==> config.mk <==
export PLATFORM = ihp-sg13g2
export DESIGN_NAME = game_sequencer
export DESIGN_NICKNAME = d
export VERILOG_FILES = /design/src/rtl/game_pkg.sv /design/src/rtl/tick_sched.sv /design/src/rtl/game_sequencer.sv
export SDC_FILE = /design/constraint.sdc
export NUM_CORES = 1
export LEC_CHECK = 0
export ABC_AREA = 1
export BUFFER_PORTS_ARGS = -buffer_cell sg13g2_buf_2
export CORE_MARGIN = 25
export CORE_UTILIZATION = 45
export CTS_BUF_LIST = sg13g2_buf_4 sg13g2_buf_8 sg13g2_buf_16
export DETAILED_ROUTE_END_ITERATION = 12
export PLACE_DENSITY = 0.68
export SLEW_MARGIN = 30
export SYNTH_ARGS = -nofsm -noshare
export SYNTH_HDL_FRONTEND = slang
export SYNTH_SLANG_ARGS = --single-unit
==> constraint.sdc <==
create_clock -name clk -period 2.9 [get_ports clk]
set_clock_uncertainty 0.15 [all_clocks]
set_input_delay 0.29 -clock clk [delete_from_list [all_inputs] [get_ports clk]]
set_output_delay 0.29 -clock clk [all_outputs]
set_load 0.05 [all_outputs]
==> src/rtl/game_pkg.sv <==
// Shared types and width helpers for the game sequencer and its tick scheduler.
package game_pkg;

    typedef enum logic [2:0] {
        ST_IDLE      = 3'd0,
        ST_COUNTDOWN = 3'd1,
        ST_RUN       = 3'd2,
        ST_PAUSE     = 3'd3,
        ST_OVER      = 3'd4
    } game_state_e;

    localparam int FAST_FRAME_PERIOD = 21;

    function automatic int winner_width(input int num_players);
        return (num_players > 1) ? $clog2(num_players) : 1;
    endfunction

    function automatic int speed_width(input int speed_levels);
        return (speed_levels > 1) ? $clog2(speed_levels) : 1;
    endfunction

    // Frames-per-tick ranges 1..SPEED_LEVELS, so it needs one value more than the speed.
    function automatic int interval_width(input int speed_levels);
        return $clog2(speed_levels + 1);
    endfunction

endpackage

==> src/rtl/tick_sched.sv <==
// Frame counter, interval compare and per-player pending-tick mask; emits the
// broadcast tick one cycle after the frame that makes it due.
module tick_sched
    import game_pkg::*;
#(
    parameter int NUM_PLAYERS  = 2,
    parameter int SPEED_LEVELS = 8
) (
    input  logic                                     clk,
    input  logic                                     rst,
    input  logic                                     clear,
    input  logic                                     running,
    input  logic                                     tick_allowed,
    input  logic                                     frame,
    input  logic [interval_width(SPEED_LEVELS)-1:0]  interval,
    input  logic [NUM_PLAYERS-1:0]                   alive,
    input  logic [NUM_PLAYERS-1:0]                   tick_done,
    output logic                                     tick
);

    localparam int IW = interval_width(SPEED_LEVELS);

    logic [IW-1:0]          count;
    logic [IW:0]            count_inc;
    logic                   due;
    logic                   reached;
    logic                   fire;
    logic [NUM_PLAYERS-1:0] pending;

    // A tick stays due once reached, so a later slow-down cannot postpone it.
    always_comb begin
        count_inc = {1'b0, count} + (IW + 1)'(1);
        reached   = due || (count_inc >= {1'b0, interval});
        fire      = running && tick_allowed && frame && reached && (pending == '0);
    end

    // NOTE: state registers use non-blocking assignments so every flop samples
    // pre-edge values regardless of statement order.
    always_ff @(posedge clk) begin
        if (rst || clear) begin
            count   <= '0;
            due     <= 1'b0;
            tick    <= 1'b0;
            pending <= '0;
        end else begin
            tick <= fire;
            if (fire) begin
                count   <= '0;
                due     <= 1'b0;
                pending <= alive;
            end else begin
                if (running && frame) begin
                    if (reached) begin
                        count <= interval;
                        due   <= 1'b1;
                    end else begin
                        count <= count_inc[IW-1:0];
                    end
                end
                pending <= pending & alive & ~(tick_done & {NUM_PLAYERS{running}});
            end
        end
    end

endmodule

==> src/rtl/game_sequencer.sv <==
// Round state machine, speed select and result logic for a multi-player snake game.
// Define GAME_SEQ_FAST_FRAME_EN to replace i_frame with an internal 21-cycle frame pulse.
module game_sequencer
    import game_pkg::*;
#(
    parameter int NUM_PLAYERS      = 2,
    parameter int SPEED_LEVELS     = 8,
    parameter int COUNTDOWN_FRAMES = 3
) (
    input  logic                                   clk,
    input  logic                                   rst,
    input  logic                                   i_frame,
    input  logic [NUM_PLAYERS-1:0]                 i_start,
    input  logic                                   i_pause,
    input  logic                                   i_restart,
    input  logic                                   i_speed_up,
    input  logic                                   i_speed_down,
    input  logic [NUM_PLAYERS-1:0]                 i_tick_done,
    input  logic [NUM_PLAYERS-1:0]                 i_failure,
    input  logic [NUM_PLAYERS-1:0]                 i_success,
    output logic [2:0]                             o_state,
    output logic                                   o_tick,
    output logic [NUM_PLAYERS-1:0]                 o_alive,
    output logic [speed_width(SPEED_LEVELS)-1:0]   o_speed,
    output logic [3:0]                             o_countdown,
    output logic [winner_width(NUM_PLAYERS)-1:0]   o_winner,
    output logic                                   o_winner_valid,
    output logic                                   o_failure,
    output logic                                   o_success
);

    localparam int SW = speed_width(SPEED_LEVELS);
    localparam int WW = winner_width(NUM_PLAYERS);
    localparam int IW = interval_width(SPEED_LEVELS);
    localparam logic [SW-1:0] SPEED_MAX = SW'(SPEED_LEVELS - 1);
    localparam logic [3:0]    CD_LOAD   = 4'(COUNTDOWN_FRAMES);

    game_state_e            state_q, state_d;
    logic [NUM_PLAYERS-1:0] alive_d, survivors, winners;
    logic [SW-1:0]          speed_d;
    logic [3:0]             countdown_d;
    logic [WW-1:0]          winner_d;
    logic                   winner_valid_d, failure_d, success_d;
    logic                   frame;

`ifdef GAME_SEQ_FAST_FRAME_EN
    logic [4:0] frame_div;

    always_ff @(posedge clk) begin
        if (rst || frame_div == 5'(FAST_FRAME_PERIOD - 1)) frame_div <= '0;
        else                                               frame_div <= frame_div + 5'd1;
    end

    assign frame = (frame_div == 5'(FAST_FRAME_PERIOD - 1));
`else
    assign frame = i_frame;
`endif

    function automatic logic [WW-1:0] lowest_index(input logic [NUM_PLAYERS-1:0] mask);
        lowest_index = '0;
        for (int p = NUM_PLAYERS - 1; p >= 0; p--)
            if (mask[p]) lowest_index = WW'(p);
    endfunction

    // NOTE: every output of this block gets a default first, so no path can infer a latch.
    always_comb begin
        state_d        = state_q;
        alive_d        = o_alive;
        speed_d        = o_speed;
        countdown_d    = o_countdown;
        winner_d       = o_winner;
        winner_valid_d = o_winner_valid;
        failure_d      = o_failure;
        success_d      = o_success;
        survivors      = o_alive & ~i_failure;
        winners        = i_success & survivors;

        if (i_speed_up && !i_speed_down && o_speed != SPEED_MAX)
            speed_d = o_speed + SW'(1);
        else if (i_speed_down && !i_speed_up && o_speed != '0)
            speed_d = o_speed - SW'(1);

        case (state_q)
            ST_IDLE: begin
                if (|i_start) begin
                    if (COUNTDOWN_FRAMES == 0) begin
                        state_d = ST_RUN;
                    end else begin
                        state_d     = ST_COUNTDOWN;
                        countdown_d = CD_LOAD;
                    end
                end
            end
            ST_COUNTDOWN: begin
                if (frame) begin
                    countdown_d = o_countdown - 4'd1;
                    if (o_countdown == 4'd1) state_d = ST_RUN;
                end
            end
            ST_RUN, ST_PAUSE: begin
                // Failure wins over a same-player success because winners are drawn from survivors.
                alive_d = survivors;
                if (|winners) begin
                    state_d        = ST_OVER;
                    success_d      = 1'b1;
                    winner_valid_d = 1'b1;
                    winner_d       = lowest_index(winners);
                end else if (survivors == '0) begin
                    state_d   = ST_OVER;
                    failure_d = 1'b1;
                end else if (NUM_PLAYERS > 1 && $countones(survivors) == 1) begin
                    state_d        = ST_OVER;
                    success_d      = 1'b1;
                    winner_valid_d = 1'b1;
                    winner_d       = lowest_index(survivors);
                end else if (state_q == ST_RUN && i_pause) begin
                    state_d = ST_PAUSE;
                end else if (state_q == ST_PAUSE && !i_pause) begin
                    state_d = ST_RUN;
                end
            end
            ST_OVER: ;
            default: state_d = ST_IDLE;
        endcase

        if (i_restart) begin
            state_d        = ST_IDLE;
            alive_d        = '1;
            speed_d        = o_speed;
            countdown_d    = '0;
            winner_d       = '0;
            winner_valid_d = 1'b0;
            failure_d      = 1'b0;
            success_d      = 1'b0;
        end
    end

    always_ff @(posedge clk) begin
        if (rst) begin
            state_q        <= ST_IDLE;
            o_alive        <= '1;
            o_speed        <= '0;
            o_countdown    <= '0;
            o_winner       <= '0;
            o_winner_valid <= 1'b0;
            o_failure      <= 1'b0;
            o_success      <= 1'b0;
        end else begin
            state_q        <= state_d;
            o_alive        <= alive_d;
            o_speed        <= speed_d;
            o_countdown    <= countdown_d;
            o_winner       <= winner_d;
            o_winner_valid <= winner_valid_d;
            o_failure      <= failure_d;
            o_success      <= success_d;
        end
    end

    assign o_state = state_q;

    // Ticks may only fire when the round stays in RUN, so none lands outside it.
    tick_sched #(
        .NUM_PLAYERS  (NUM_PLAYERS),
        .SPEED_LEVELS (SPEED_LEVELS)
    ) u_tick_sched (
        .clk          (clk),
        .rst          (rst),
        .clear        (i_restart),
        .running      (state_q == ST_RUN),
        .tick_allowed (state_d == ST_RUN),
        .frame        (frame),
        .interval     (IW'(SPEED_LEVELS) - IW'(o_speed)),
        .alive        (alive_d),
        .tick_done    (i_tick_done),
        .tick         (o_tick)
    );

endmodule

# [Word level (Yosys, flattened, before mapping)]
# Cells that the tools add are included.
[totals] regBits=23 in_bits=15 out_inout_bits=17 wordCells=100
[op_classes] add_sub_neg=6 magnitude_cmp=1 eq_ne=11 mux=29 n_bitwise=9 n_reduce_logical=33
[op_table] op="3-bit two-way mux" count=11
[op_table] op="4-bit two-way mux" count=3
[op_table] op="3-bit case mux with 4 select lines" count=1
[op_table] op="1-bit logical AND" count=11
[op_table] op="2-bit bitwise AND" count=5
[op_table] op="1-bit two-way mux" count=10
[op_table] op="2-bit OR reduction" count=5
[op_table] op="3-bit by 2-bit equality test with 1-bit output, second input constant" count=3
[op_table] op="3-bit AND reduction" count=3
[op_table] op="4-bit case mux with 2 select lines" count=1
[op_table] op="2-bit two-way mux" count=3
[op_table] op="2-bit inequality test, second input constant" count=3
[op_table] op="2-bit nonzero test" count=3
[op_table] op="4-bit by 1-bit adder with 5-bit output, second input constant" count=1
[op_table] op="5-bit by 4-bit greater-or-equal comparator with 1-bit output" count=1
[op_table] op="4-bit by 1-bit equality test with 1-bit output, second input constant" count=1
[op_table] op="2-bit zero test" count=2
[op_table] op="2-bit NOT" count=2
[op_table] op="2-bit AND reduction" count=2
[op_table] op="4-bit by 1-bit subtractor with 4-bit output, second input constant" count=1
[op_table] op="4-bit by 3-bit subtractor with 4-bit output, first input constant" count=1
[op_table] op="3-bit by 1-bit adder with 3-bit output, second input constant" count=1
[op_table] op="3-bit by 1-bit equality test with 1-bit output, second input constant" count=1
[op_table] op="3-bit equality test, second input constant" count=1
[op_table] op="9 further kinds" count=13

# [Longest topological paths before layout]
# Gate-level depths: netlist of run 1.
[logic_depth] word_depth=15 mapped_depth=14 ltp_nobuf=14

# [Cells and area by module]
# From an unflattened synthesis of run 1, not the netlist that was laid out.
[hier_totals] hier_cells=208 area_unflattened_um2=2659.9
[modules_own_cells] mod="game_sequencer" n_inst=1 cells_each=137 area_per_inst_um2=1749.1
[modules_own_cells] mod="tick_sched" n_inst=1 cells_each=71 area_per_inst_um2=910.8

# [Worst setup path before layout of run 1]
# OpenSTA, ideal clock, no wires.
[synth_path] path_kind="register to register" start="register o_speed[0]" end="register u_tick_sched.count[0]" setup_ns=0.118 arrival_ns=1.204 required_time_ns=2.632 slack_ns=1.428 path_stages_with_launch=11 synth_period_minus_slack_ns=1.472 cell_sequence="dfrbpq_1 -> nor2_2 -> xnor2_1 -> nor2_1 -> nor2_1 -> nand2_1 -> nand2_2 -> nand2_2 -> nand3_1 -> nand3_1 -> nor2b_1"
[synth_between] elab_chain_cells=6 elab_cells_between_ends=7
[synth_lines] element="from (decl)" line_no="game_sequencer.sv:24" rtl="output logic [speed_width(SPEED_LEVELS)-1:0] o_speed,"
[synth_lines] element="from (signal assigned)" line_no="game_sequencer.sv:151" rtl="o_speed <= speed_d;"
[synth_lines] element="4-bit by 3-bit subtractor with 4-bit output (*)" line_no="game_sequencer.sv:173" rtl=".interval (IW'(SPEED_LEVELS) - IW'(o_speed)),"
[synth_lines] element="5-bit by 4-bit greater-or-equal comparator with 1-bit output" line_no="tick_sched.sv:33" rtl="reached = due || (count_inc >= {1'b0, interval});"
[synth_lines] element="1-bit logical OR" line_no="tick_sched.sv:33"
[synth_lines] element="1-bit logical AND (2 in a row)" line_no="tick_sched.sv:34" rtl="fire = running && tick_allowed && frame && reached && (pending == '0);"
[synth_lines] element="2-bit OR reduction (no source line)"
[synth_lines] element="to (signal assigned)" line_no="tick_sched.sv:54" rtl="count <= interval;"
[synth_lines] element="to (signal assigned)" line_no="tick_sched.sv:57" rtl="count <= count_inc[IW-1:0];"
[synth_lines] element="to (decl)" line_no="tick_sched.sv:23" rtl="logic [IW-1:0] count;"
# Every way passes the cells marked *; elsewhere a longest branch is shown, timed or not.
# A chain may end at the register's enable or synchronous reset.

# [Worst setup path in the final report of run 1]
# Same ends and word-level chain as after synthesis.

==> out/qor.json, run 1 <==
{
  "timing": {
    "timing.final.hold_violations": 0,
    "drv_fanout": 0,
    "slew-limit-headroom": 0.896,
    "fmax_mhz": 643,
    "grt_setup_unrepaired": "no",
    "min_period_over_period": 0.536,
    "worst_pin_slew_ns": 0.260,
    "final-setup-viol-count": 0,
    "shortest_clock_period_the_worst_path_allows_after_layout_ns": 1.56,
    "setup_total_negative_slack_ns": 0,
    "slew_viol_final": 0
  },
  "setup_path": {
    "critical_path.startpoint_type": "flip-flop",
    "crit_path_max_fanout": 8,
    "worst-r2r-setup-slack_ns": 1.34,
    "worst_r2r_startpoint": "o_speed[0]$_SDFFE_PP0P_",
    "worst-path-stages": 10,
    "worst_ep_required_ns": 2.82,
    "timing.critical_path.slowest_cell_delay_ns": 0.26,
    "arrival_ns": 1.47,
    "timing.rr.end": "u_tick_sched.count[0]$_SDFFE_PP0P_",
    "setup.worst_path.class": "flip-flop to flip-flop",
    "critPathTopFamily": "simple AND/OR/NAND/NOR gates",
    "cp_cell_sequence": "nor2_2, xnor2_1, nor2_1, nor2_1, nand2_1, nand2_2, nand2_2, nand3_1, nand3_1, nor2b_1",
    "r2r.worst_path.cells": 10,
    "critPathSlowestCell": "sg13g2_dfrbpq_1",
    "critical_path.startpoint": "o_speed[0]$_SDFFE_PP0P_",
    "crit_path_end": "u_tick_sched.count[0]$_SDFFE_PP0P_",
    "path_buf_inv": 0,
    "worst_setup_path_end_kind": "flip-flop"
  },
  "finish": {
    "design_area_um2": 3080,
    "area_of_combinational_cells_with_multiple_inputs_um2": 1260,
    "layout.area.seq_um2": 1130,
    "area_delta_synth_final_pct": 20.2,
    "insertedDiodeCount": 0,
    "finish.net_count": 271,
    "layout-drive-gt1-share": 0.184,
    "layout.filler_cells": 315
  },
  "place": {
    "finalWeightedCongestion": 0.527,
    "detailed_place.area_um2": 3000,
    "detailedPlacementHpwl_um": 3790,
    "port_buffers": 31
  },
  "synthesis": {
    "seq_area_frac_synth": 0.439,
    "synth.ff_latch_count": 23,
    "synth.avg_cell_area_um2": 13.1,
    "yosysWarningCount": 1,
    "post_synth_instance_area_um2": 2560,
    "yosysUniqueCellTypes": 25,
    "post_synth_inst_count": 196
  },
  "routing": {
    "wl_metal2_um": 2500,
    "vias": 1320,
    "route.antenna.remaining_nets": 0,
    "drtPass1Iterations": 4,
    "detail_route.vias_per_cell": 5.18,
    "metal4_wirelength_um": 49,
    "drt-total-wl_um": 4700,
    "detailedRoute.firstIterationViolations": 60,
    "route.detailed.drc": 0,
    "metal3WireLength_um": 2160,
    "wl_per_cell_um": 18.4
  },
  "min_path": {
    "hp-class": "input pin to flip-flop"
  },
  "floorplanning": {
    "ioPinCount": 32,
    "dieWidth_um": 125,
    "initial_utilization": 0.477,
    "die_y_um": 125,
    "dieArea_um2": 15700,
    "core_area_um2": 5380,
    "n_tap_cell": 0,
    "placement_rows": 19
  },
  "clock_network": {
    "path_clk_slew_ns": 0.04,
    "cts_post_setup_buffers_inserted": 0,
    "cts_buffer_depth": 2,
    "clkLatencyLatePin_ns": 0.19,
    "cts_htree_levels": 2,
    "cts_made_buffers": 5,
    "cts.sinks": 23,
    "clock_tree_from_tritoncts": "built",
    "cts-resized-gates": 0,
    "cts.root.buffer_cell": "sg13g2_buf_4",
    "hold_buffers": 0
  },
  "power": {
    "cellPowerDensity_nw_per_um2": 207,
    "peakVddDrop_v": 0.00420,
    "p_leak_nw": 153
  },
  "grt": {
    "grt_antenna_before_repair": 0,
    "grt_overflow_total": 0,
    "maximum_number_of_pins_on_one_net_before_global_route_repair": 9,
    "first_pass_grt_wire_length_um": 7630,
    "track_usage": 0.0429,
    "grt_pass1_vias": 1333
  },
  "job": {
    "max_cap_violations": 0
  },
  "outcome": {
    "status": "finished, final reports clean"
  }
}
kinds of logic (layout without fill, tap and decap cells):
group	Yosys count	in the layout	share of synthesized area
DFF	23	23	0.439
other	1	23	0.00283
and+or+nand+nor	114	114	0.381
xor gates and xnor gates	3	3	0.0170
AOI/OAI and AO/OA	25	25	0.0941
buffers and inverters	30	67	0.0658
metrics by stage:
| stage | util | hold slack [ns] | power [mW] | cells | setup WS, ns |
|---|---|---|---|---|---|
| finish | 0.573 | 0.0857 | 0.640 | 255 | 1.34 |
| floorplan | - | 0.146 | 0.491 | 218 | 1.43 |
| CTS | 0.573 | 0.0809 | 0.646 | 255 | 1.33 |
| global route | 0.573 | 0.0812 | 0.668 | 255 | 1.16 |
| detailed placement | 0.559 | 0.133 | 0.513 | 249 | 1.32 |
| global placement | 0.559 | 0.134 | 0.513 | 249 | 1.35 |
placed cells by master, fill, tap and decap left out, types with 5 or more instances in the layout:
cell type / netlist / layout
sg13g2_nand2b_1: 6 / 6
sg13g2_nand3_1: 18 / 18
sg13g2_nor2b_1: 6 / 6
sg13g2_nor2_1: 25 / 25
sg13g2_tiehi: 1 / 23
sg13g2_buf_4: 0 / 5
sg13g2_a21oi_1: 16 / 16
sg13g2_nand2_1: 33 / 33
sg13g2_nor3_1: 11 / 11
sg13g2_o21ai_1: 6 / 6
sg13g2_inv_1: 27 / 28
sg13g2_dfrbpq_1: 23 / 23
sg13g2_nand2_2: 5 / 5
sg13g2_buf_2: 0 / 31
synth_stat cells:
library cell,instances,area share
sg13g2_a21o_1,1,0.0050
sg13g2_a21oi_1,16,0.057
sg13g2_a221oi_1,2,0.011
sg13g2_buf_1,2,0.0057
sg13g2_dfrbpq_1,23,0.44
sg13g2_inv_1,27,0.057
sg13g2_inv_2,1,0.0028
sg13g2_nand2_1,33,0.093
sg13g2_nand2_2,5,0.021
sg13g2_nand2b_1,6,0.021
sg13g2_nand2b_2,1,0.0057
sg13g2_nand3_1,18,0.064
sg13g2_nand3b_1,2,0.0099
sg13g2_nand4_1,1,0.0042
sg13g2_nor2_1,25,0.071
sg13g2_nor2_2,2,0.0085
sg13g2_nor2b_1,6,0.021
sg13g2_nor3_1,11,0.039
sg13g2_nor3_2,2,0.013
sg13g2_nor4_1,1,0.0042
sg13g2_o21ai_1,6,0.021
sg13g2_or3_1,1,0.0050
sg13g2_tiehi,1,0.0028
sg13g2_xnor2_1,2,0.011
sg13g2_xor2_1,1,0.0057
how the worst min path moves through the flow:
stage	endpoint	startpoint	cells after the start
2_1_floorplan	u_tick_sched.pending[1]$_SDFF_PP0_	u_tick_sched.pending[1]$_SDFF_PP0_	2
4_1_cts	o_speed[2]$_SDFFE_PP0P_	rst	2
5_1_grt	o_speed[2]$_SDFFE_PP0P_	rst	2
3_3_place_gp	o_winner$_SDFFE_PP0P_	o_winner$_SDFFE_PP0P_	2
3_5_place_dp	o_failure$_SDFFE_PP0P_	o_failure$_SDFFE_PP0P_	2
6_report	o_speed[2]$_SDFFE_PP0P_	rst	2
layout make-up:
type | instances | area share
Inverter | 28 | 0.0500
Multi-Input combinational cell | 142 | 0.409
Tie cell | 23 | 0.0541
Sequential cell | 23 | 0.366
Clock inverter | 1 | 0.00177
Clock buffer | 5 | 0.0235
Timing Repair Buffer | 33 | 0.0959
where the power goes:
part	internal (mW)	total, mW	switching (mW)
combinational	0.0242	0.0718	0.0476
sequential	0.431	0.436	0.00497
clock	0.0645	0.132	0.0670
registers in the layout, summed over array words and instances, names as in the netlist:
| name | cells |
|---|---|
| o_countdown | 4 |
| u_tick_sched.count | 4 |
| o_success | 1 |
| o_winner | 1 |
| u_tick_sched.pending | 2 |
| o_speed | 3 |
| o_alive | 2 |
| o_state | 3 |
| o_failure | 1 |
| u_tick_sched.tick | 1 |
| u_tick_sched.due | 1 |
worst reg2reg max path, stage delays in order (launching register included):
cell             delay [ns]
sg13g2_dfrbpq_1        0.26
sg13g2_nor2_2          0.14
sg13g2_xnor2_1         0.20
sg13g2_nor2_1          0.07
sg13g2_nor2_1          0.07
sg13g2_nand2_1         0.07
sg13g2_nand2_2         0.06
sg13g2_nand2_2         0.10
sg13g2_nand3_1         0.14
sg13g2_nand3_1         0.11
sg13g2_nor2b_1         0.06
layer usage:
metal	global-route usage	vias to the layer above	part of all wire
Metal1	-	746	-
Metal2	0.102	560	0.53
Metal3	0.0724	14	0.46
Metal4	0	0	0.010
Metal5	0	-	0
Power figures use the tool's default switching activity.
==> inputs of run 2 (changes only) <==
ABC_AREA = 0   (was 1)
PLACE_DENSITY = 0.71   (was 0.68)
clock period = 1.4 ns   (was 2.9 ns; I/O delays follow)
==> out/qor.json, run 2 <==
{
  "clock_network": {
    "cts_buffer_depth": {"value": 2, "change": "unchanged"},
    "cts.root.buffer_cell": "sg13g2_buf_4",
    "clock_tree_from_tritoncts": "built",
    "cts_made_buffers": {"value": 5, "change": "unchanged"},
    "clkLatencyLatePin": {"value": 0.19, "unit": "ns", "change": "about the same"},
    "cts_htree_levels": {"value": 2, "change": "unchanged"},
    "path_clk_slew": {"value": 0.05, "unit": "ns", "change": "about the same"},
    "cts.sinks": {"value": 23, "change": "unchanged"}
  },
  "synthesis": {
    "synth.largest_area_cell": "sg13g2_dfrbpq_1",
    "muxShareOfSynthArea": {"value": 0.0145, "change": "+0.0145"},
    "yosysMostFrequentCell": "sg13g2_dfrbpq_1",
    "synth.avg_cell_area": {"value": 14.9, "unit": "um^2", "change": "+14%"},
    "post_synth_instance_area": {"value": 2500, "unit": "um^2", "change": "-2.3%"},
    "synth_common_cells": "23 x sg13g2_dfrbpq_1, 18 x sg13g2_a21oi_1, 14 x sg13g2_nand2_1, 13 x sg13g2_nor2_1",
    "seq_area_frac_synth": {"value": 0.450, "change": "+0.0105"},
    "synth.ff_latch_count": {"value": 23, "change": "unchanged"},
    "complex_gate_fraction_of_the_synthesized_area": {"value": 0.151, "change": "+0.0566"},
    "synth_top_area_share": {"value": 0.450, "change": "+0.0105"},
    "post_synth_inst_count": {"value": 168, "change": "-14%"},
    "yosysWarningCount": {"value": 1, "change": "unchanged"},
    "yosysUniqueCellTypes": {"value": 31, "change": "+24%"},
    "synth_ff_type": "sg13g2_dfrbpq_1",
    "synth-simple-area-share": {"value": 0.309, "change": "-0.0713"},
    "largest_family_of_logic_cells_by_synthesized_area": "simple AND/OR/NAND/NOR gates",
    "synthXorXnorAreaFrac": {"value": 0.0232, "change": "+0.00620"},
    "post_synth_main_area_contributors": "sg13g2_dfrbpq_1 45%, sg13g2_a21oi_1 6.5%, sg13g2_nand2_1 4.1%, sg13g2_nand3_1 4.0%, sg13g2_nor3_1 4.0%"
  },
  "finish": {
    "layout-drive-gt1-share": {"value": 0.211, "change": "+0.0272"},
    "insertedDiodeCount": {"value": 0, "change": "unchanged"},
    "mostFrequentLayoutCells": "48 x sg13g2_buf_1, 38 x sg13g2_buf_2, 23 x sg13g2_tiehi",
    "layout.cells.most_common": "sg13g2_buf_1",
    "area_delta_synth_final_pct": 37.2,
    "finish.net_count": {"value": 293, "change": "+8.1%"},
    "largest_regs": "o_countdown (4), u_tick_sched.count (4)",
    "layout.filler_cells": {"value": 284, "change": "-9.8%"},
    "non_filler_cells_in_the_finished_layout": {"value": 279, "change": "+9.4%"},
    "design_area": {"value": 3430, "unit": "um^2", "change": "+11%"},
    "post-route-util": {"value": 0.647, "change": "+0.0737"}
  },
  "routing": {
    "route.detailed.drc": {"value": 0, "change": "unchanged"},
    "drt-total-wl": {"value": 5750, "unit": "um", "change": "+22%"},
    "route.antenna.remaining_nets": {"value": 0, "change": "unchanged"},
    "vias": {"value": 1538, "change": "+17%"},
    "drtPass1Iterations": {"value": 4, "change": "unchanged"},
    "detailedRoute.firstIterationViolations": {"value": 82, "change": "+37%"},
    "detail_route.vias_per_cell": {"value": 5.51, "change": "+6.5%"},
    "wl_per_cell": {"value": 20.6, "unit": "um", "change": "+12%"}
  },
  "timing": {
    "worst_pin_slew": {"value": 0.183, "unit": "ns", "change": "-0.0766 ns"},
    "grt_setup_unrepaired": "yes",
    "slew_viol_final": {"value": 0, "change": "unchanged"},
    "final-setup-viol-count": {"value": 8, "change": "+8"},
    "setup_total_negative_slack": {"value": -0.534, "unit": "ns", "change": "-0.534 ns"},
    "slack_of_the_critical_path": {"value": -0.123, "unit": "ns", "change": "-1.47 ns"},
    "slew-limit-headroom": {"value": 0.927, "change": "+0.0306"},
    "fmax": {"value": 657, "unit": "MHz", "change": "+2.1%"},
    "timing.final.hold_violations": {"value": 0, "change": "unchanged"},
    "shortest_clock_period_the_worst_path_allows_after_layout": {"value": 1.52, "unit": "ns", "change": "-0.0322 ns"},
    "min_period_over_period": {"value": 1.09, "change": "+0.552"},
    "whs": {"value": 0.0210, "unit": "ns", "change": "-0.0646 ns"},
    "drv_fanout": {"value": 0, "change": "unchanged"}
  },
  "place": {
    "dp_slack": {"value": -0.130, "unit": "ns", "change": "-1.45 ns"},
    "finalWeightedCongestion": {"value": 0.488, "change": "-7.3%"},
    "detailedPlacementHpwl": {"value": 4590, "unit": "um", "change": "+21%"},
    "detailed_place.area": {"value": 3210, "unit": "um^2", "change": "+6.7%"},
    "port_buffers": {"value": 31, "change": "unchanged"},
    "dpl.cell_count": {"value": 258, "change": "+3.6%"}
  },
  "setup_path": {
    "worst_ep_required": {"value": 1.31, "unit": "ns", "change": "-1.51 ns"},
    "worst-r2r-setup-slack": {"value": -0.12, "unit": "ns", "change": "-1.47 ns"},
    "crit_path_max_fanout": {"value": 5, "change": "-3"},
    "critical_path.startpoint_type": "flip-flop",
    "worst_setup_path_end_kind": "flip-flop",
    "setup.worst_path.class": "flip-flop to flip-flop",
    "path_buf_inv": {"value": 2, "change": "+2"},
    "arrival": {"value": 1.44, "unit": "ns", "change": "-0.03 ns"},
    "timing.critical_path.mode_cell": "sg13g2_o21ai_1",
    "critPathSlowestCell": "sg13g2_dfrbpq_2",
    "cp_cell_sequence": "or3_1, a21o_1, a221oi_1, o21ai_1, buf_1, buf_2, a22oi_1, o21ai_1, a21oi_1",
    "worst_r2r_startpoint": "o_speed[0]$_SDFFE_PP0P_",
    "critPathTopFamily": "compound AO/OA/AOI/OAI gates",
    "timing.critical_path.slowest_cell_delay": {"value": 0.21, "unit": "ns", "change": "-0.05 ns"},
    "critical_path.startpoint": "o_speed[0]$_SDFFE_PP0P_"
  },
  "grt": {
    "maximum_number_of_pins_on_one_net_before_global_route_repair": {"value": 8, "change": "-1"},
    "track_usage": {"value": 0.0512, "change": "+0.00828"},
    "grt_pass1_vias": {"value": 1521, "change": "+14%"},
    "grt_overflow_total": {"value": 0, "change": "unchanged"},
    "grt_antenna_before_repair": {"value": 0, "change": "unchanged"},
    "first_pass_grt_wire_length": {"value": 9090, "unit": "um", "change": "+19%"}
  },
  "power": {
    "cellPowerDensity": {"value": 399, "unit": "nW/um^2", "change": "+93%"},
    "p_leak": {"value": 134, "unit": "nW", "change": "-13%"},
    "peakVddDrop": {"value": 0.00591, "unit": "V", "change": "+41%"},
    "report.power.total": {"value": 1.37, "unit": "mW", "change": "+110%"}
  },
  "floorplanning": {
    "core_area": {"value": 5310, "unit": "um^2", "change": "-1.3%"},
    "initial_utilization": {"value": 0.472, "change": "-0.00509"},
    "dieWidth": {"value": 125, "unit": "um", "change": "-0.71%"},
    "dieArea": {"value": 15500, "unit": "um^2", "change": "-1.4%"},
    "placement_rows": {"value": 19, "change": "unchanged"},
    "die_y": {"value": 125, "unit": "um", "change": "-0.71%"},
    "n_tap_cell": {"value": 0, "change": "unchanged"},
    "ioPinCount": {"value": 32, "change": "unchanged"}
  },
  "outcome": {
    "violated_checks": "negative setup slack",
    "status": "finished, violations left"
  },
  "min_path": {
    "hp-class": "input pin to flip-flop",
    "hold_path_startpoint": "rst"
  },
  "job": {
    "max_cap_violations": {"value": 0, "change": "unchanged"}
  }
}
run 2: cell types whose count changed in the layout (fill, tap and decap cells not counted), moves of 5 or more:
cell,before,now
sg13g2_inv_1,28,13
sg13g2_o21ai_1,6,11
sg13g2_dfrbpq_2,0,7
sg13g2_nand2_1,33,14
sg13g2_buf_1,2,48
sg13g2_dfrbpq_1,23,16
sg13g2_buf_2,31,38
sg13g2_nor2_1,25,12
sg13g2_nand2_2,5,0
sg13g2_nand3_1,18,11
run 2: cell type report:
class	instances	area (um^2)	area share
timing repair buffer	87	709	0.207
tie	23	167	0.0486
inverter	10	54.4	0.0158
clock inverter	3	16.3	0.00475
multi-input combinational	128	1280	0.371
clock buffer	5	72.6	0.0211
sequential	23	1140	0.332
run 2: power breakdown:
part	switching, mW	total [mW]	internal, mW
combinational	0.104	0.180	0.0754
sequential	0.00667	0.898	0.891
clock	0.156	0.294	0.138
run 2: kinds of logic after synthesis:
kind of cell           after synthesis
AO/OA/AOI/OAI                       38
flip-flops                          23
other                                1
XOR/XNOR                             4
AND/OR/NAND/NOR                     84
buffers and inverters               16
multiplexers                         2
run 2: path summary, 6_finish.rpt:
| check | to | cells past startpoint |
|---|---|---|
| hold reg to reg | o_winner$_SDFFE_PP0P_ | 2 |
| setup reg to reg | u_tick_sched.count[2]$_SDFFE_PP0P_ | 9 |
| setup / recovery | u_tick_sched.count[2]$_SDFFE_PP0P_ | 9 |
| hold / removal | o_speed[1]$_SDFFE_PP0P_ | 4 |
run 2: worst register-to-register path, stage delays in order (launching register included):
cell and delay, ns:
sg13g2_dfrbpq_2 0.21, sg13g2_or3_1 0.17, sg13g2_a21o_1 0.11, sg13g2_a221oi_1 0.16
sg13g2_o21ai_1 0.13, sg13g2_buf_1 0.11, sg13g2_buf_2 0.09, sg13g2_a22oi_1 0.07
sg13g2_o21ai_1 0.09, sg13g2_a21oi_1 0.10
run 2: timing repair:
| action | in CTS | in global routing |
|---|---|---|
| gates resized for setup | 6 | 5 |
| endpoints found under the hold margin | 2 | 0 |
| setup buffers | 11 | 1 |
| pin swaps | 13 | 3 |
| hold buffers | 1 | 0 |
| endpoints found under the setup margin | 8 | 8 |
run 2: routing by layer:
layer | GRT usage | vias up | wire [um]
Metal5 | 0 | - | 0
Metal4 | 0 | 0 | 241
Metal3 | 0.0738 | 46 | 2240
Metal2 | 0.138 | 681 | 3270
Metal1 | - | 811 | -
==> inputs of run 3 (changes only) <==
MAX_ROUTING_LAYER = Metal4   (was not set)
==> out/qor.json, run 3 (synthesis results as in run 2) <==
{
  "outcome": {
    "status": "finished, violations left",
    "violated_checks": "negative setup slack"
  },
  "place": {
    "detailedPlacementHpwl": {"value": 4590, "unit": "um", "change": "unchanged"},
    "port_buffers": {"value": 31, "change": "unchanged"},
    "finalWeightedCongestion": {"value": 0.600, "change": "+23%"},
    "dpl.cell_count": {"value": 258, "change": "unchanged"},
    "detailed_place.area": {"value": 3210, "unit": "um^2", "change": "unchanged"},
    "dp_slack": {"value": -0.130, "unit": "ns", "change": "unchanged"}
  },
  "grt": {
    "grt_overflow_total": {"value": 0, "change": "unchanged"},
    "track_usage": {"value": 0.0711, "change": "+0.0200"},
    "grtUsagemetal2": {"value": 0.139, "change": "+0.000593"},
    "first_pass_grt_wire_length": {"value": 9110, "unit": "um", "change": "+0.24%"},
    "maximum_number_of_pins_on_one_net_before_global_route_repair": {"value": 8, "change": "unchanged"},
    "grt_antenna_before_repair": {"value": 0, "change": "unchanged"},
    "grt_pass1_vias": {"value": 1523, "change": "+0.13%"},
    "metal4_usage": {"value": 0, "change": "unchanged"},
    "globalRoutemetal3Util": {"value": 0.0736, "change": "-0.000228"},
    "grt_busiest_layer": "Metal2"
  },
  "setup_path": {
    "arrival": {"value": 1.45, "unit": "ns", "change": "about the same"},
    "path_buf_inv": {"value": 2, "change": "unchanged"},
    "crit_path_max_fanout": {"value": 5, "change": "unchanged"},
    "critical_path.startpoint_type": "flip-flop",
    "critPathSlowestCell": "sg13g2_dfrbpq_2",
    "timing.critical_path.slowest_cell_delay": {"value": 0.21, "unit": "ns", "change": "about the same"},
    "cp_cell_sequence": "or3_1, a21o_1, a221oi_1, o21ai_1, buf_1, buf_2, a22oi_1, o21ai_1, a21oi_1",
    "setup.worst_path.class": "flip-flop to flip-flop",
    "worst_ep_required": {"value": 1.31, "unit": "ns", "change": "about the same"},
    "r2r.worst_path.cells": {"value": 9, "change": "unchanged"},
    "worst_setup_path_end_kind": "flip-flop",
    "worst-path-stages": {"value": 9, "change": "unchanged"},
    "critPathTopFamily": "compound AO/OA/AOI/OAI gates",
    "timing.critical_path.mode_cell": "sg13g2_o21ai_1"
  },
  "power": {
    "p_sw_frac": {"value": 0.195, "change": "+0.000547"},
    "internal_power": {"value": 1.11, "unit": "mW", "change": "+0.16%"},
    "p_clk_frac": {"value": 0.214, "change": "about the same"},
    "cellPowerDensity": {"value": 397, "unit": "nW/um^2", "change": "-0.56%"},
    "p_leak": {"value": 133, "unit": "nW", "change": "-0.39%"},
    "power.sequential.fraction": {"value": 0.653, "change": "about the same"},
    "peakVddDrop": {"value": 0.00517, "unit": "V", "change": "-13%"},
    "switch_pwr": {"value": 268, "unit": "uW", "change": "+0.51%"},
    "combPwrFrac": {"value": 0.133, "change": "+0.002"}
  },
  "finish": {
    "non_filler_cells_in_the_finished_layout": {"value": 280, "change": "+0.36%"},
    "finish.net_count": {"value": 294, "change": "+0.34%"},
    "insertedDiodeCount": {"value": 0, "change": "unchanged"},
    "layout.filler_cells": {"value": 278, "change": "-2.1%"},
    "layout-drive-gt1-share": {"value": 0.232, "change": "+0.0207"},
    "layout.area.seq": {"value": 1140, "unit": "um^2", "change": "+0.16%"},
    "area_of_combinational_cells_with_multiple_inputs": {"value": 1290, "unit": "um^2", "change": "+1.0%"},
    "layout.cells.most_common": "sg13g2_buf_1",
    "largest_regs": "o_countdown (4), u_tick_sched.count (4)",
    "mostFrequentLayoutCells": "46 x sg13g2_buf_1, 41 x sg13g2_buf_2, 23 x sg13g2_tiehi",
    "area_delta_synth_final_pct": 38.3,
    "design_area": {"value": 3460, "unit": "um^2", "change": "+0.79%"},
    "post-route-util": {"value": 0.652, "change": "+0.00513"}
  },
  "routing": {
    "route.detailed.drc": {"value": 0, "change": "unchanged"},
    "wl_per_cell": {"value": 20.8, "unit": "um", "change": "+0.79%"},
    "detail_route.vias_per_cell": {"value": 5.52, "change": "+0.16%"},
    "detailedRoute.firstIterationViolations": {"value": 76, "change": "-7.3%"},
    "vias": {"value": 1546, "change": "+0.52%"},
    "drtPass1Iterations": {"value": 4, "change": "unchanged"},
    "route.antenna.remaining_nets": {"value": 0, "change": "unchanged"},
    "drt-total-wl": {"value": 5810, "unit": "um", "change": "+1.1%"}
  },
  "timing": {
    "slack_of_the_critical_path": {"value": -0.132, "unit": "ns", "change": "-0.00919 ns"},
    "shortest_clock_period_the_worst_path_allows_after_layout": {"value": 1.53, "unit": "ns", "change": "+0.00919 ns"},
    "setup_total_negative_slack": {"value": -0.574, "unit": "ns", "change": "-0.0393 ns"},
    "slew_viol_final": {"value": 0, "change": "unchanged"},
    "final-setup-viol-count": {"value": 8, "change": "unchanged"},
    "slew-limit-headroom": {"value": 0.921, "change": "-0.00643"},
    "timing.final.hold_violations": {"value": 0, "change": "unchanged"},
    "drv_fanout": {"value": 0, "change": "unchanged"},
    "worst_pin_slew": {"value": 0.199, "unit": "ns", "change": "+0.0161 ns"},
    "min_period_over_period": {"value": 1.09, "change": "+0.00657"},
    "fmax": {"value": 653, "unit": "MHz", "change": "-0.60%"},
    "grt_setup_unrepaired": "yes"
  },
  "floorplanning": {
    "ioPinCount": {"value": 32, "change": "unchanged"},
    "core_area": {"value": 5310, "unit": "um^2", "change": "unchanged"},
    "placement_rows": {"value": 19, "change": "unchanged"},
    "initial_utilization": {"value": 0.472, "change": "unchanged"},
    "n_tap_cell": {"value": 0, "change": "unchanged"},
    "die_y": {"value": 125, "unit": "um", "change": "unchanged"},
    "dieArea": {"value": 15500, "unit": "um^2", "change": "unchanged"},
    "dieWidth": {"value": 125, "unit": "um", "change": "unchanged"}
  },
  "min_path": {
    "timing.hold.worst_path_depth": {"value": 4, "change": "unchanged"},
    "hp-class": "input pin to flip-flop"
  },
  "clock_network": {
    "cts.root.buffer_cell": "sg13g2_buf_4",
    "cts_made_buffers": {"value": 5, "change": "unchanged"},
    "path_clk_slew": {"value": 0.05, "unit": "ns", "change": "about the same"},
    "clkLatencyLatePin": {"value": 0.19, "unit": "ns", "change": "about the same"},
    "clock_tree_from_tritoncts": "built",
    "cts_buffer_depth": {"value": 2, "change": "unchanged"},
    "cts_htree_levels": {"value": 2, "change": "unchanged"},
    "cts.sinks": {"value": 23, "change": "unchanged"}
  },
  "job": {
    "max_cap_violations": {"value": 0, "change": "unchanged"}
  }
}
-- run 3: worst reg2reg max path, stage by stage (launching register included) --
cell,delay (ns)
sg13g2_dfrbpq_2,0.21
sg13g2_or3_1,0.17
sg13g2_a21o_1,0.11
sg13g2_a221oi_1,0.16
sg13g2_o21ai_1,0.13
sg13g2_buf_1,0.12
sg13g2_buf_2,0.09
sg13g2_a22oi_1,0.07
sg13g2_o21ai_1,0.09
sg13g2_a21oi_1,0.10
-- run 3: layout make-up --
class                      instances  share of cell area
multi-input combinational        128               0.372
clock buffer                       5              0.0210
sequential                        23               0.330
inverter                          10              0.0157
clock inverter                     3             0.00472
timing repair buffer              88               0.209
tie                               23              0.0482
-- run 3: stage by stage --
step	hold WS, ns	power, mW
global placement	0.131	1.06
global route	0.0147	1.43
detailed placement	0.139	1.06
floorplan	0.0427	1.00
CTS	0.0119	1.37
finish	0.0227	1.38
-- run 3: worst paths after layout --
path	endpoint	from	slack, ns
setup / recovery	u_tick_sched.count[2]$_SDFFE_PP0P_	o_speed[0]$_SDFFE_PP0P_	-0.13
hold / removal	o_speed[1]$_SDFFE_PP0P_	rst	0.02
setup reg to reg	u_tick_sched.count[2]$_SDFFE_PP0P_	o_speed[0]$_SDFFE_PP0P_	-0.13
hold reg to reg	o_failure$_SDFFE_PP0P_	o_failure$_SDFFE_PP0P_	0.15
-- run 3: what timing repair did --
| item | CTS | global route |
|---|---|---|
| endpoints found under the setup margin | 8 | 8 |
| setup buffers | 11 | 2 |
| hold buffers | 1 | 0 |
| gates cloned | 0 | 0 |
| pin swaps | 13 | 1 |
| endpoints found under the hold margin | 2 | 0 |
| gates resized for setup | 6 | 11 |
-- run 3: power by group through the flow --
stage          clock network, mW  logic [mW]  registers (mW)
2_1_floorplan                  0      0.0767           0.926
3_3_place_gp                   0       0.149           0.910
3_5_place_dp                   0       0.154           0.911
4_1_cts                    0.300       0.174           0.897
5_1_grt                    0.330       0.202           0.897
6_report                   0.294       0.183           0.898
-- run 3: metal layers --
layer	up-vias	wire length (um)
Metal1	811	-
Metal2	696	3390
Metal3	39	2270
Metal4	0	145
Metal5	-	0
